[config.mk]
export PLATFORM = asap7
export DESIGN_NAME = mem_stall_bridge_flat
export DESIGN_NICKNAME = d
export VERILOG_FILES = /design/src/rtl/mem_stall_bridge_if.sv /design/src/rtl/mem_stall_bridge.sv /design/src/flat_wrapper.sv
export SDC_FILE = /design/constraint.sdc
export NUM_CORES = 1
export LEC_CHECK = 0
export ABC_AREA = 1
export BUFFER_PORTS_ARGS = -buffer_cell BUFx2_ASAP7_75t_R
export CORE_MARGIN = 3
export CORE_UTILIZATION = 30
export CORNER = TC
export CTS_BUF_LIST = BUFx2_ASAP7_75t_R BUFx4_ASAP7_75t_R BUFx8_ASAP7_75t_R
export CTS_CLUSTER_DIAMETER = 15
export CTS_CLUSTER_SIZE = 16
export DETAILED_ROUTE_END_ITERATION = 16
export PLACE_DENSITY = 0.65
export SYNTH_ARGS = -nofsm -noshare
export SYNTH_HDL_FRONTEND = slang
export SYNTH_SLANG_ARGS = --single-unit
[constraint.sdc]
# times in ps, capacitances in fF
create_clock -name clk -period 350 [get_ports clk]
set_input_delay 105 -clock clk [delete_from_list [all_inputs] [get_ports clk]]
set_output_delay 105 -clock clk [all_outputs]
set_load 0.5 [all_outputs]
[src/rtl/mem_stall_bridge_if.sv]
// Bus bundles around the stall bridge: the CPU-facing side and the memory-facing side.
// On each bundle the master drives requests and the slave answers them.

interface cpu_bus_if;
    logic [31:0] instr_address;
    logic [31:0] instr_readdata;
    logic [31:0] data_address;
    logic        data_read;
    logic        data_write;
    logic [31:0] data_writedata;
    logic [31:0] data_readdata;
    logic        clock_enable;

    // CPU side
    modport master (
        output instr_address, data_address, data_read, data_write, data_writedata,
        input  instr_readdata, data_readdata, clock_enable
    );

    // Bridge side
    modport slave (
        input  instr_address, data_address, data_read, data_write, data_writedata,
        output instr_readdata, data_readdata, clock_enable
    );
endinterface

interface mem_bus_if;
    logic        mem_instr_req;
    logic [31:0] mem_instr_addr;
    logic [31:0] mem_instr_rdata;
    logic        mem_instr_valid;
    logic        mem_data_req;
    logic        mem_data_we;
    logic [31:0] mem_data_addr;
    logic [31:0] mem_data_wdata;
    logic [31:0] mem_data_rdata;
    logic        mem_data_valid;

    // Bridge side
    modport master (
        output mem_instr_req, mem_instr_addr, mem_data_req, mem_data_we,
               mem_data_addr, mem_data_wdata,
        input  mem_instr_rdata, mem_instr_valid, mem_data_rdata, mem_data_valid
    );

    // Memory side
    modport slave (
        input  mem_instr_req, mem_instr_addr, mem_data_req, mem_data_we,
               mem_data_addr, mem_data_wdata,
        output mem_instr_rdata, mem_instr_valid, mem_data_rdata, mem_data_valid
    );
endinterface

[src/rtl/mem_stall_bridge.sv]
// Freezes a single-cycle CPU while a multi-cycle instruction fetch and the
// optional data access complete, then lets it run for exactly one cycle.
// Also raises a sticky fault on memory timeouts or illegal bus requests and
// counts stalled cycles.

module mem_stall_bridge #(
    parameter int unsigned TIMEOUT = 64   // legal range 2..255
) (
    input  logic             clk,
    input  logic             reset,
    cpu_bus_if.slave         cpu,
    mem_bus_if.master        mem,
    output logic             bus_error,
    output logic [31:0]      stall_cycles
);

    localparam logic [1:0] ST_FETCH = 2'd0;
    localparam logic [1:0] ST_DATA  = 2'd1;
    localparam logic [1:0] ST_EXEC  = 2'd2;
    localparam logic [1:0] ST_FAULT = 2'd3;

    localparam logic [7:0] WAIT_LIMIT = 8'(TIMEOUT - 1);

    logic [1:0]  state_q, state_d;
    logic [7:0]  wait_q, wait_d;
    logic [31:0] instr_q, instr_d;
    logic [31:0] rdata_q, rdata_d;
    logic [31:0] stall_q, stall_d;

    logic data_load, data_store, data_both, data_access;
    logic instr_req, data_req, instr_done, data_done, timed_out;

    // Decode the frozen instruction's bus request and the handshake events.
    assign data_load   = cpu.data_read  & ~cpu.data_write;
    assign data_store  = cpu.data_write & ~cpu.data_read;
    assign data_both   = cpu.data_read  &  cpu.data_write;
    assign data_access = data_load | data_store;

    // Requests are pure functions of state, so they drop the cycle after the
    // state moves on; a valid seen while the request is low is ignored.
    assign instr_req  = (state_q == ST_FETCH);
    assign data_req   = (state_q == ST_DATA) & data_access;
    assign instr_done = instr_req & mem.mem_instr_valid;
    assign data_done  = data_req  & mem.mem_data_valid;
    assign timed_out  = (wait_q == WAIT_LIMIT);

    // Next-state, wait counter, capture registers and stall counter.
    always_comb begin
        // NOTE: every variable gets a default first so no path leaves it unassigned (no latch).
        state_d = state_q;
        wait_d  = wait_q;
        instr_d = instr_q;
        rdata_d = rdata_q;
        stall_d = stall_q;

        case (state_q)
            ST_FETCH: begin
                if (instr_done) begin
                    instr_d = mem.mem_instr_rdata;
                    state_d = ST_DATA;
                end else if (timed_out) begin
                    state_d = ST_FAULT;
                end else begin
                    wait_d = wait_q + 8'd1;
                end
            end
            ST_DATA: begin
                if (data_both) begin
                    state_d = ST_FAULT;
                end else if (!data_access) begin
                    state_d = ST_EXEC;
                end else if (data_done) begin
                    if (data_load) begin
                        rdata_d = mem.mem_data_rdata;
                    end
                    state_d = ST_EXEC;
                end else if (timed_out) begin
                    state_d = ST_FAULT;
                end else begin
                    wait_d = wait_q + 8'd1;
                end
            end
            ST_EXEC:  state_d = ST_FETCH;
            default:  state_d = ST_FAULT;   // FAULT is left only by reset
        endcase

        // A valid on the timeout cycle is handled above first, so it wins.
        if (state_d != state_q) begin
            wait_d = '0;
        end

        // Stall count saturates instead of wrapping.
        if (state_q != ST_EXEC && stall_q != 32'hFFFF_FFFF) begin
            stall_d = stall_q + 32'd1;
        end
    end

    // State and data registers with synchronous reset.
    always_ff @(posedge clk) begin
        // NOTE: sequential state uses non-blocking assignments so all registers update together.
        if (reset) begin
            state_q <= ST_FETCH;
            wait_q  <= '0;
            instr_q <= '0;
            rdata_q <= '0;
            stall_q <= '0;
        end else begin
            state_q <= state_d;
            wait_q  <= wait_d;
            instr_q <= instr_d;
            rdata_q <= rdata_d;
            stall_q <= stall_d;
        end
    end

    // Enable stays high during reset so the CPU's own synchronous reset lands.
    assign cpu.clock_enable   = reset | (state_q == ST_EXEC);
    assign cpu.instr_readdata = instr_q;
    assign cpu.data_readdata  = rdata_q;

    // Address, data and we come straight from the frozen CPU, so they hold while req is high.
    assign mem.mem_instr_req  = instr_req;
    assign mem.mem_instr_addr = cpu.instr_address;
    assign mem.mem_data_req   = data_req;
    assign mem.mem_data_we    = data_req & cpu.data_write;
    assign mem.mem_data_addr  = cpu.data_address;
    assign mem.mem_data_wdata = cpu.data_writedata;

    assign bus_error    = (state_q == ST_FAULT);
    assign stall_cycles = stall_q;

endmodule

[src/flat_wrapper.sv]
// flat-port wrapper written by rule: the top's interface ports become plain ports
module mem_stall_bridge_flat 
#(
    parameter int unsigned TIMEOUT = 64                        
)
  (clk, reset, bus_error, stall_cycles, cpu_instr_address, cpu_data_address, cpu_data_read, cpu_data_write, cpu_data_writedata, cpu_instr_readdata, cpu_data_readdata, cpu_clock_enable, mem_mem_instr_req, mem_mem_instr_addr, mem_mem_data_req, mem_mem_data_we, mem_mem_data_addr, mem_mem_data_wdata, mem_mem_instr_rdata, mem_mem_instr_valid, mem_mem_data_rdata, mem_mem_data_valid);
  cpu_bus_if cpu_i ();
  mem_bus_if mem_i ();
  input  logic clk;
  input  logic reset;
  output logic bus_error;
  output logic [31:0] stall_cycles;
  input wire logic [$bits(cpu_i.instr_address)-1:0] cpu_instr_address;
  input wire logic [$bits(cpu_i.data_address)-1:0] cpu_data_address;
  input wire logic [$bits(cpu_i.data_read)-1:0] cpu_data_read;
  input wire logic [$bits(cpu_i.data_write)-1:0] cpu_data_write;
  input wire logic [$bits(cpu_i.data_writedata)-1:0] cpu_data_writedata;
  output wire logic [$bits(cpu_i.instr_readdata)-1:0] cpu_instr_readdata;
  output wire logic [$bits(cpu_i.data_readdata)-1:0] cpu_data_readdata;
  output wire logic [$bits(cpu_i.clock_enable)-1:0] cpu_clock_enable;
  output wire logic [$bits(mem_i.mem_instr_req)-1:0] mem_mem_instr_req;
  output wire logic [$bits(mem_i.mem_instr_addr)-1:0] mem_mem_instr_addr;
  output wire logic [$bits(mem_i.mem_data_req)-1:0] mem_mem_data_req;
  output wire logic [$bits(mem_i.mem_data_we)-1:0] mem_mem_data_we;
  output wire logic [$bits(mem_i.mem_data_addr)-1:0] mem_mem_data_addr;
  output wire logic [$bits(mem_i.mem_data_wdata)-1:0] mem_mem_data_wdata;
  input wire logic [$bits(mem_i.mem_instr_rdata)-1:0] mem_mem_instr_rdata;
  input wire logic [$bits(mem_i.mem_instr_valid)-1:0] mem_mem_instr_valid;
  input wire logic [$bits(mem_i.mem_data_rdata)-1:0] mem_mem_data_rdata;
  input wire logic [$bits(mem_i.mem_data_valid)-1:0] mem_mem_data_valid;
  assign cpu_i.instr_address = cpu_instr_address;
  assign cpu_i.data_address = cpu_data_address;
  assign cpu_i.data_read = cpu_data_read;
  assign cpu_i.data_write = cpu_data_write;
  assign cpu_i.data_writedata = cpu_data_writedata;
  assign cpu_instr_readdata = cpu_i.instr_readdata;
  assign cpu_data_readdata = cpu_i.data_readdata;
  assign cpu_clock_enable = cpu_i.clock_enable;
  assign mem_mem_instr_req = mem_i.mem_instr_req;
  assign mem_mem_instr_addr = mem_i.mem_instr_addr;
  assign mem_mem_data_req = mem_i.mem_data_req;
  assign mem_mem_data_we = mem_i.mem_data_we;
  assign mem_mem_data_addr = mem_i.mem_data_addr;
  assign mem_mem_data_wdata = mem_i.mem_data_wdata;
  assign mem_i.mem_instr_rdata = mem_mem_instr_rdata;
  assign mem_i.mem_instr_valid = mem_mem_instr_valid;
  assign mem_i.mem_data_rdata = mem_mem_data_rdata;
  assign mem_i.mem_data_valid = mem_mem_data_valid;
  mem_stall_bridge #(.TIMEOUT(TIMEOUT)) u_core (.clk(clk), .reset(reset), .cpu(cpu_i), .mem(mem_i), .bus_error(bus_error), .stall_cycles(stall_cycles));
endmodule
==> results of run 1 <==
## worst max-delay path, stage by stage, from the launching register on
cell      delay, ps
DFFHQNx1         65
INVx2            14
BUFx10           33
AO21x1           28
BUFx2            21
## power breakdown
group | total [mW] | internal [mW] | switching, mW
Clock | 0.197 | 0.0600 | 0.137
Sequential | 0.383 | 0.376 | 0.00657
Combinational | 0.115 | 0.0571 | 0.0578
Total | 0.695 | 0.493 | 0.202
## layout by cell type (no fill, tap or decap), types with 12 or more instances in the layout
cell / n
BUFx2: 170
INVx1: 144
DFFHQNx1: 105
OA211x2: 64
NAND2x1: 59
NOR2x1: 55
AOI21x1: 35
OR4x1: 33
AO21x1: 15
AND3x1: 15
AND2x2: 12
OA21x2: 12
XOR2x2: 12
BUFx3: 12
## how the worst min path moves through the flow
stage	cells after the start	end
after floorplan	1	u_core.stall_cycles[31]
after detailed placement	1	u_core.stall_cycles[31]
after global placement	1	u_core.stall_cycles[31]
final	1	u_core.stall_cycles[31]
after global routing	1	u_core.stall_cycles[31]
after CTS	1	u_core.stall_cycles[31]
## flip-flops by register name, indices dropped and copies added, names as in the netlist
| name | count |
|---|---|
| u_core.cpu.data_readdata | 32 |
| u_core.cpu.instr_readdata | 32 |
| u_core.stall_cycles | 32 |
| u_core.wait_q | 8 |
| u_core.state_q | 2 |
## synth_stat cells, drive strengths merged
library cell / instances
OAI21: 9
INV: 152
AO21: 15
OA211: 64
AND5: 1
OR3: 4
DFFHQN: 106
NAND3: 3
AND4: 1
OR2: 1
AND3: 16
AND2: 14
NOR2: 64
OR4: 33
XOR2: 13
AOI21: 35
NAND2: 64
XNOR2: 1
BUF: 129
NOR3: 5
OA21: 12
## cell families (layout without fill, tap and decap cells)
| kind of cell | after synthesis | after routing | synth area share [%] |
|---|---|---|---|
| AOI/OAI and AO/OA | 135 | 135 | 17.8 |
| xor gates and xnor gates | 14 | 14 | 2.66 |
| buffers and inverters | 281 | 356 | 19.4 |
| DFF | 106 | 106 | 36.4 |
| and+or+nand+nor | 206 | 206 | 23.7 |
## area by class of cell
cell class | instances | area [sq um]
clock buffers | 9 | 0.919
clock inverters | 7 | 0.948
fillers | 1308 | 181
inverters | 152 | 6.78
multi-input cells | 355 | 37.5
flip-flops and latches | 106 | 30.9
well taps | 122 | 3.56
repair buffers | 188 | 14.4
## stage by stage
stage / cell area (sq um) / setup TNS, ps
finish: 95.0 / 0
global route: 95.0 / -0.206
CTS: 94.9 / 0
detailed placement: 92.9 / 0
global placement: 92.9 / 0
floorplan: 84.8 / 0
## repair_timing
action	in CTS	in global routing
gates resized for setup	1	1
pin swaps	0	1
endpoints found under the hold margin	0	0
endpoints found under the setup margin	1	2
setup buffers	1	1
## routing by layer
metal	vias up	track usage (%)
M1	2384	-
M2	2956	9.10
M3	358	7.57
M4	241	3.41
M5	54	3.40
M6	0	0.432
M7	-	0
==> flow_summary.json, run 1 <==
{
  "fin_crit_sh_pct": 96.8,
  "grt_usage_pct": 4.73,
  "stdcell_count": 939,
  "cts_max_path_buffers": 2,
  "finalNetCount": 978,
  "r2r-end": "u_core.stall_cycles[18]",
  "drt_first_iter_violations": 108,
  "globalplace.congestion": 0.513,
  "grt_pass1_vias": 5519,
  "wire_per_inst_microns": 2.24,
  "area_delta_synth_final_pct": 11.9,
  "fp.dieW_microns": 22.8,
  "drv_slew": 0,
  "top_layer": "M6",
  "grt_pass1_wl_microns": 3120,
  "layout_setup_ws_ps": 11.3,
  "cp-endpoint": "cpu_clock_enable",
  "cp.arrival_ps": 234,
  "status": "complete, no violations",
  "clock-sinks": 106,
  "relSlewSlack_pct": 70.1,
  "period_minus_slack_ps": 339,
  "synth_top_area_cell": "DFFHQNx1",
  "dp_hpwl_microns": 1660,
  "power.total_mw": 0.695,
  "yosysSeqAreaShare_pct": 36.4,
  "fin_util_pct": 34.4,
  "m3_length_microns": 816,
  "grt_overflow_total": 0,
  "ys_ff_latch": 106,
  "syn_avg_cell_area_sq_um": 0.114,
  "maxCapViolCount": 0,
  "ios": 363,
  "core_area_sq_um": 276,
  "critPathLaunchType": "flip-flop",
  "wl_microns": 2100,
  "layout-drive-gt1-share_pct": 40.6,
  "die_y_microns": 22.8,
  "worstHoldStart": "u_core.stall_cycles[31]",
  "cts_tree": "built",
  "drc_errors": 0,
  "setup_viol": 0,
  "root_buffer": "BUFx4",
  "reg2reg_depth": 10,
  "diodes": 0,
  "critical_path_class": "reg2out",
  "max_freq_ghz": 2.95,
  "synthesis.nets": 908,
  "wl_m4_microns": 305,
  "post-place-ws_ps": 25.7,
  "critPathCaptureType": "primary output",
  "hold_path.class": "reg2reg",
  "ys_types": 31,
  "fp-row-count": 61,
  "p_leak_nw": 87.0,
  "synth.cell_area_sq_um": 84.8,
  "io_buffers": 170,
  "vdd_drop_max_v": 0.00187,
  "hold_buffers": 0,
  "r2r-start": "u_core.stall_cycles[1]",
  "die_area_sq_um": 521,
  "synth_top_area_share_pct": 36.4,
  "hold_ws_ps": 52.9,
  "yosys_warnings": 1,
  "reg2reg_slack_ps": 34,
  "initial_core_util_pct": 30.8,
  "crit_path_start": "u_core.state_q[1]",
  "numCtsBuffers": 9,
  "clkTransAtPathRegs_ps": 35,
  "skew_ps": 6.30,
  "dpl.cell_count": 921,
  "clkLatencyLatePin_ps": 69,
  "tightestPinTransition_ps": 95.7,
  "routed_via_density": 6.38,
  "ant_nets": 0,
  "htreeDepth": 3,
  "netlist_instances": 742,
  "wl_m2_microns": 722,
  "grt_max_degree": 36,
  "first_pass_iters": 4,
  "crit_fanout": 35,
  "final-hold-violation-count": 0,
  "vias": 5993,
  "synthTopCellsByArea": "DFFHQNx1 36%, BUFx2 11%, OA211x2 8.8%, INVx1 7.5%, NAND2x1 6.1%",
  "crit_required_ps": 245,
  "powerDensity_nw_per_um2": 7320
}
Power figures use the tool's default switching activity.
==> run 2, diff against run 1 <==
--- a/config.mk
+++ b/config.mk
@@ -7,6 +7,7 @@
 export LEC_CHECK = 0
 export ABC_AREA = 1
 export BUFFER_PORTS_ARGS = -buffer_cell BUFx2_ASAP7_75t_R
+export CORE_ASPECT_RATIO = 0.6
 export CORE_MARGIN = 3
 export CORE_UTILIZATION = 30
 export CORNER = TC
==> run 2 against run 1 <==
  * Clock-buffer cell count grew 1
  * First-iteration DRC count grew 77%
  * Non-clock buffer count shrank 3
  * Final cell count shrank 3.3%
  * Hold slack gained 0.89 ps
  * Worst setup slack gained 6.3 ps
  * Combinational power is essentially flat
  * Die area grew 1.3%
  * Clock skew shrank 1.1 ps
  * Critical endpoint is now mem_mem_data_req
  * Design area shrank 0.31%
  * Largest power group unchanged
  * Core utilization is essentially flat
  * Power grew 8.3%
==> flow_summary.json, run 2 (synthesis gave the netlist of run 1 again) <==
{
  "htreeDepth": 3,
  "fin_tns_setup_ps": 0,
  "power.share.clock_pct": 33.7,
  "first_pass_iters": 4,
  "r2r-start": "u_core.stall_cycles[0]",
  "fp.dieW_microns": 27.7,
  "drt_first_iter_violations": 191,
  "setup_viol": 0,
  "rsz0062_at_grt": "no",
  "grt_max_degree": 44,
  "p_comb_share_pct": 15.3,
  "ios": 363,
  "fillers": 1309,
  "sw_frac_of_total_pct": 27.7,
  "min_to": "u_core.stall_cycles[31]",
  "initial_core_util_pct": 30.9,
  "drc_errors": 0,
  "die_y_microns": 19.0,
  "p_sw_mw": 0.209,
  "p_int_mw": 0.544,
  "vias": 6050,
  "layout-drive-gt1-share_pct": 40.4,
  "dp_hpwl_microns": 1820,
  "critPathCaptureType": "primary output",
  "grt_usage_pct": 5.18,
  "tightestPinTransition_ps": 108,
  "io_buffers": 170,
  "fin_crit_sh_pct": 95.0,
  "maxCapViolCount": 0,
  "hold_path.class": "reg2reg",
  "core_area_sq_um": 275,
  "final-hold-violation-count": 0,
  "post-place-ws_ps": 31.9,
  "crit_fanout": 8,
  "relSlewSlack_pct": 66.3,
  "worstHoldStart": "u_core.stall_cycles[31]",
  "crit_required_ps": 245,
  "clkLatencyLatePin_ps": 59,
  "crit_path_start": "u_core.state_q[0]",
  "power.total_mw": 0.753,
  "skew_ps": 5.24,
  "area_delta_synth_final_pct": 11.6,
  "pwr-share-seq_pct": 51.0,
  "powerDensity_nw_per_um2": 7950,
  "reg2reg_slack_ps": 36,
  "clock-sinks": 106,
  "cp.arrival_ps": 227,
  "grt_pass1_vias": 5651,
  "globalplace.congestion": 0.544,
  "period_minus_slack_ps": 332,
  "critPathLaunchType": "flip-flop",
  "final_cell_mix": "170 x BUFx2, 144 x INVx1, 105 x DFFHQNx1",
  "grt_pass1_wl_microns": 3350,
  "max_freq_ghz": 3.01,
  "wl_microns": 2290,
  "vdd_drop_max_v": 0.00366,
  "routed_via_density": 6.66,
  "final_common_cell": "BUFx2",
  "critical_path_class": "reg2out",
  "wire_per_inst_microns": 2.52,
  "p_leak_nw": 87.3,
  "whs_path_depth": 1,
  "cts_tree": "built",
  "numCtsBuffers": 9,
  "root_buffer": "BUFx8",
  "cts_max_path_buffers": 2,
  "ant_nets": 0,
  "finalNetCount": 975,
  "layout_setup_ws_ps": 17.7,
  "status": "complete, no violations",
  "diodes": 0,
  "grt_overflow_total": 0,
  "drv_slew": 0,
  "clkTransAtPathRegs_ps": 22,
  "fp-row-count": 47,
  "reg2reg_depth": 9,
  "r2r-end": "u_core.stall_cycles[6]",
  "die_area_sq_um": 527
}
[run 2: cell count changes in the layout (fill, tap and decap cells not counted), moves of 2 or more]
cell	previous run	this run
BUFx8	0	10
BUFx4	9	0
INVx6	3	0
BUFx6f	5	3
CKINVDCx6p67	0	2
INVx2	8	6
INVx5	0	2
[run 2: repair_timing]
item                       CTS  global route
setup buffers                1             0
gates resized for setup      2             0
hold buffers                 0             0
setup endpoints to repair    2             0
[run 2: worst max path at each step]
stage,endpoint,slack (ps),depth (start not counted)
after floorplan,u_core.wait_q[0],41,7
after global placement,u_core.cpu.data_readdata[3],35,6
after detailed placement,u_core.stall_cycles[6],32,9
after CTS,mem_mem_data_req,10,3
after global routing,mem_mem_data_req,6,3
final,mem_mem_data_req,18,3
[run 2: critical path, stage by stage, from the launching register on]
cell      delay, ps
DFFHQNx1         81
NOR2x1           36
AND2x2           31
BUFx2            20
[run 2: layout make-up]
class                   instances  area, sq um  area share, %
clock buffers                  10         1.75           1.85
clock inverters                 6         1.12           1.19
multi-input cells             355         37.5           39.6
flip-flops and latches        106         30.9           32.7
inverters                     152         6.79           7.18
well taps                      94         2.74           2.89
repair buffers                185         13.9           14.7
[run 2: layer usage]
layer	vias to the layer above	GRT usage (%)	wire, microns
M7	-	0	0
M6	4	1.31	58
M5	108	2.33	197
M4	202	5.29	427
M3	369	7.90	836
M2	2989	9.67	766
M1	2378	-	-
[run 2: per-stage QoR]
step | cells | hold slack [ps] | area (sq um) | utilization, %
after floorplan | 742 | 52.0 | 84.8 | -
after global placement | 891 | 53.8 | 91.7 | 33.4
after detailed placement | 891 | 54.5 | 91.7 | 33.4
after CTS | 908 | 54.5 | 94.7 | 34.5
after global routing | 908 | 57.5 | 94.7 | 34.5
final | 908 | 53.8 | 94.7 | 34.5
[run 2: power groups by stage]
| stage | combinational [mW] | sequential (mW) | clock, mW |
|---|---|---|---|
| finish | 0.115 | 0.384 | 0.254 |
| global route | 0.123 | 0.385 | 0.269 |
| CTS | 0.117 | 0.385 | 0.258 |
| detailed placement | 0.116 | 0.399 | 0 |
| global placement | 0.116 | 0.399 | 0 |
| floorplan | 0.0928 | 0.398 | 0 |
==> run 3, diff against run 2 <==
==> constraint.sdc (replaced) <==
# times in ps, capacitances in fF
create_clock -name clk -period 360 [get_ports clk]
set_input_delay 108 -clock clk [delete_from_list [all_inputs] [get_ports clk]]
set_output_delay 108 -clock clk [all_outputs]
set_load 0.5 [all_outputs]
==> run 3 against run 2 <==
  * Clock skew rose by 0.40 ps
  * Hold slack better by 0.88 ps
  * Via count down 0.71%
  * Critical path depth up 1
  * Largest power group unchanged
  * Sequential share of layout area rose by 0.065 points
  * Register-to-register slack better by 5 ps
  * Critical endpoint unchanged
  * Power is 5.1% lower
  * Critical path type unchanged
  * Clock-buffer cell count fell by 1
  * Flip-flop and latch count did not move
  * Design area is 0.20% lower
==> flow_summary.json, run 3 (synthesis gave the netlist of run 1 again) <==
{
  "critPathLaunchType": "flip-flop",
  "fp-row-count": 47,
  "grt_usage_pct": 5.08,
  "die_y_microns": 19.0,
  "htreeDepth": 3,
  "power.total_mw": 0.715,
  "cp.arrival_ps": 237,
  "tightestPinTransition_ps": 102,
  "grt_max_degree": 47,
  "wl_m4_microns": 404,
  "ant_nets": 0,
  "clkLatencyLatePin_ps": 60,
  "dp_hpwl_microns": 1820,
  "cpLargestDelayFamily": "flip-flops",
  "worstHoldStart": "u_core.stall_cycles[31]",
  "ff_latch_area_sq_um": 30.9,
  "globalplace.congestion": 0.546,
  "vias": 6007,
  "multi_input_area_sq_um": 37.5,
  "clkTransAtPathRegs_ps": 20,
  "wire_per_inst_microns": 2.52,
  "drc_errors": 0,
  "maxCapViolCount": 0,
  "m3_length_microns": 818,
  "finalNetCount": 975,
  "grt_overflow_total": 0,
  "fin_tns_setup_ps": 0,
  "numCtsBuffers": 9,
  "ios": 363,
  "setup_viol": 0,
  "powerDensity_nw_per_um2": 7560,
  "area_delta_synth_final_pct": 11.4,
  "drt_first_iter_violations": 121,
  "crit_fanout": 14,
  "final_common_cell": "BUFx2",
  "max_freq_ghz": 2.90,
  "cp_num_buf_inv": 2,
  "core_area_sq_um": 275,
  "critPathCaptureType": "primary output",
  "status": "complete, no violations",
  "root_buffer": "BUFx8",
  "rsz0062_at_grt": "no",
  "vdd_drop_max_v": 0.00301,
  "initial_core_util_pct": 30.9,
  "routed_via_density": 6.62,
  "fillers": 1325,
  "io_buffers": 170,
  "grt_pass1_vias": 5467,
  "first_pass_iters": 4,
  "fp.dieW_microns": 27.7,
  "diodes": 0,
  "layout_setup_ws_ps": 15.3,
  "relSlewSlack_pct": 68.1,
  "critical_path_class": "reg2out",
  "p_leak_nw": 87.2,
  "cts_max_path_buffers": 2,
  "final_cell_mix": "170 x BUFx2, 144 x INVx1, 105 x DFFHQNx1",
  "drv_slew": 0,
  "hold_buffers": 0,
  "hold_ws_ps": 54.7,
  "cpMaxStageDelayCell": "DFFHQNx2",
  "hold_path.class": "reg2reg",
  "period_minus_slack_ps": 345,
  "crit_path_start": "u_core.state_q[1]",
  "post-place-ws_ps": 34.4,
  "grt_pass1_wl_microns": 3270,
  "r2r-start": "u_core.stall_cycles[0]",
  "clock-sinks": 106,
  "path_cells": "INVx4, NOR2x1, AND2x2, BUFx2",
  "cts_tree": "built",
  "wl_microns": 2280,
  "skew_ps": 5.64,
  "die_area_sq_um": 527,
  "wl_m2_microns": 811,
  "final-hold-violation-count": 0,
  "crit_required_ps": 252,
  "layout-drive-gt1-share_pct": 40.3,
  "worst_path_largest_cell_delay_ps": 72,
  "fin_crit_sh_pct": 95.8
}
run 3: cell count changes in the layout (fill, tap and decap cells not counted):
cell and change:
INVx6 +1, INVx2 +1, CKINVDCx6p67 -1, INVx3 -2, BUFx3 -1, INVx5 -1
BUFx8 -1, INVx4 +2, CKINVDCx5p33 +1, INVx8 -1, BUFx6f +1
run 3: per-layer routing:
metal  global-route usage, %  part of all wire (%)  vias up
M3                      7.54                    36      332
M5                      2.22                   8.2      106
M1                         -                     -     2377
M4                      5.16                    18      202
M2                      9.81                    36     2988
M6                      1.31                   2.5        2
M7                         0                     0        -
run 3: worst paths after layout:
kind,end,slack (ps),cells past startpoint
worst max-delay path,mem_mem_data_req,15,4
worst min-delay path,u_core.stall_cycles[31],55,1
worst max register to register,u_core.stall_cycles[6],41,9
worst min register to register,u_core.stall_cycles[31],55,1
run 3: timing repair:
item / CTS / global route
resized for setup: 3 / 0
setup buffers: 0 / 2
endpoints found under the setup margin: 2 / 1
run 3: stage by stage:
step                instances  instance area (sq um)  utilization [%]
floorplan                 742                   84.8                -
finish                    907                   94.5             34.4
global placement          890                   91.7             33.4
CTS                       905                   94.3             34.3
detailed placement        890                   91.7             33.4
global route              907                   94.5             34.4
run 3: worst register-to-register path: stages (launching register included):
cell and delay (ps):
DFFHQNx1 68, NOR2x2 27, NAND2x2 29, NOR2x2 27
NAND2x2 23, OAI21x1 16, BUFx6f 31, INVx3 35
AND2x2 31, OA21x2 21
run 3: area by class of cell:
class	instances	area share, %
inverters	152	7.21
well taps	94	2.90
repair buffers	185	14.8
multi-input cells	355	39.7
clock buffers	9	1.67
flip-flops and latches	106	32.7
clock inverters	6	1.10
run 3: power breakdown:
| group | switching [mW] | total (mW) | internal [mW] |
|---|---|---|---|
| logic | 0.0568 | 0.112 | 0.0548 |
| registers | 0.00666 | 0.374 | 0.367 |
| clock network | 0.133 | 0.229 | 0.0960 |
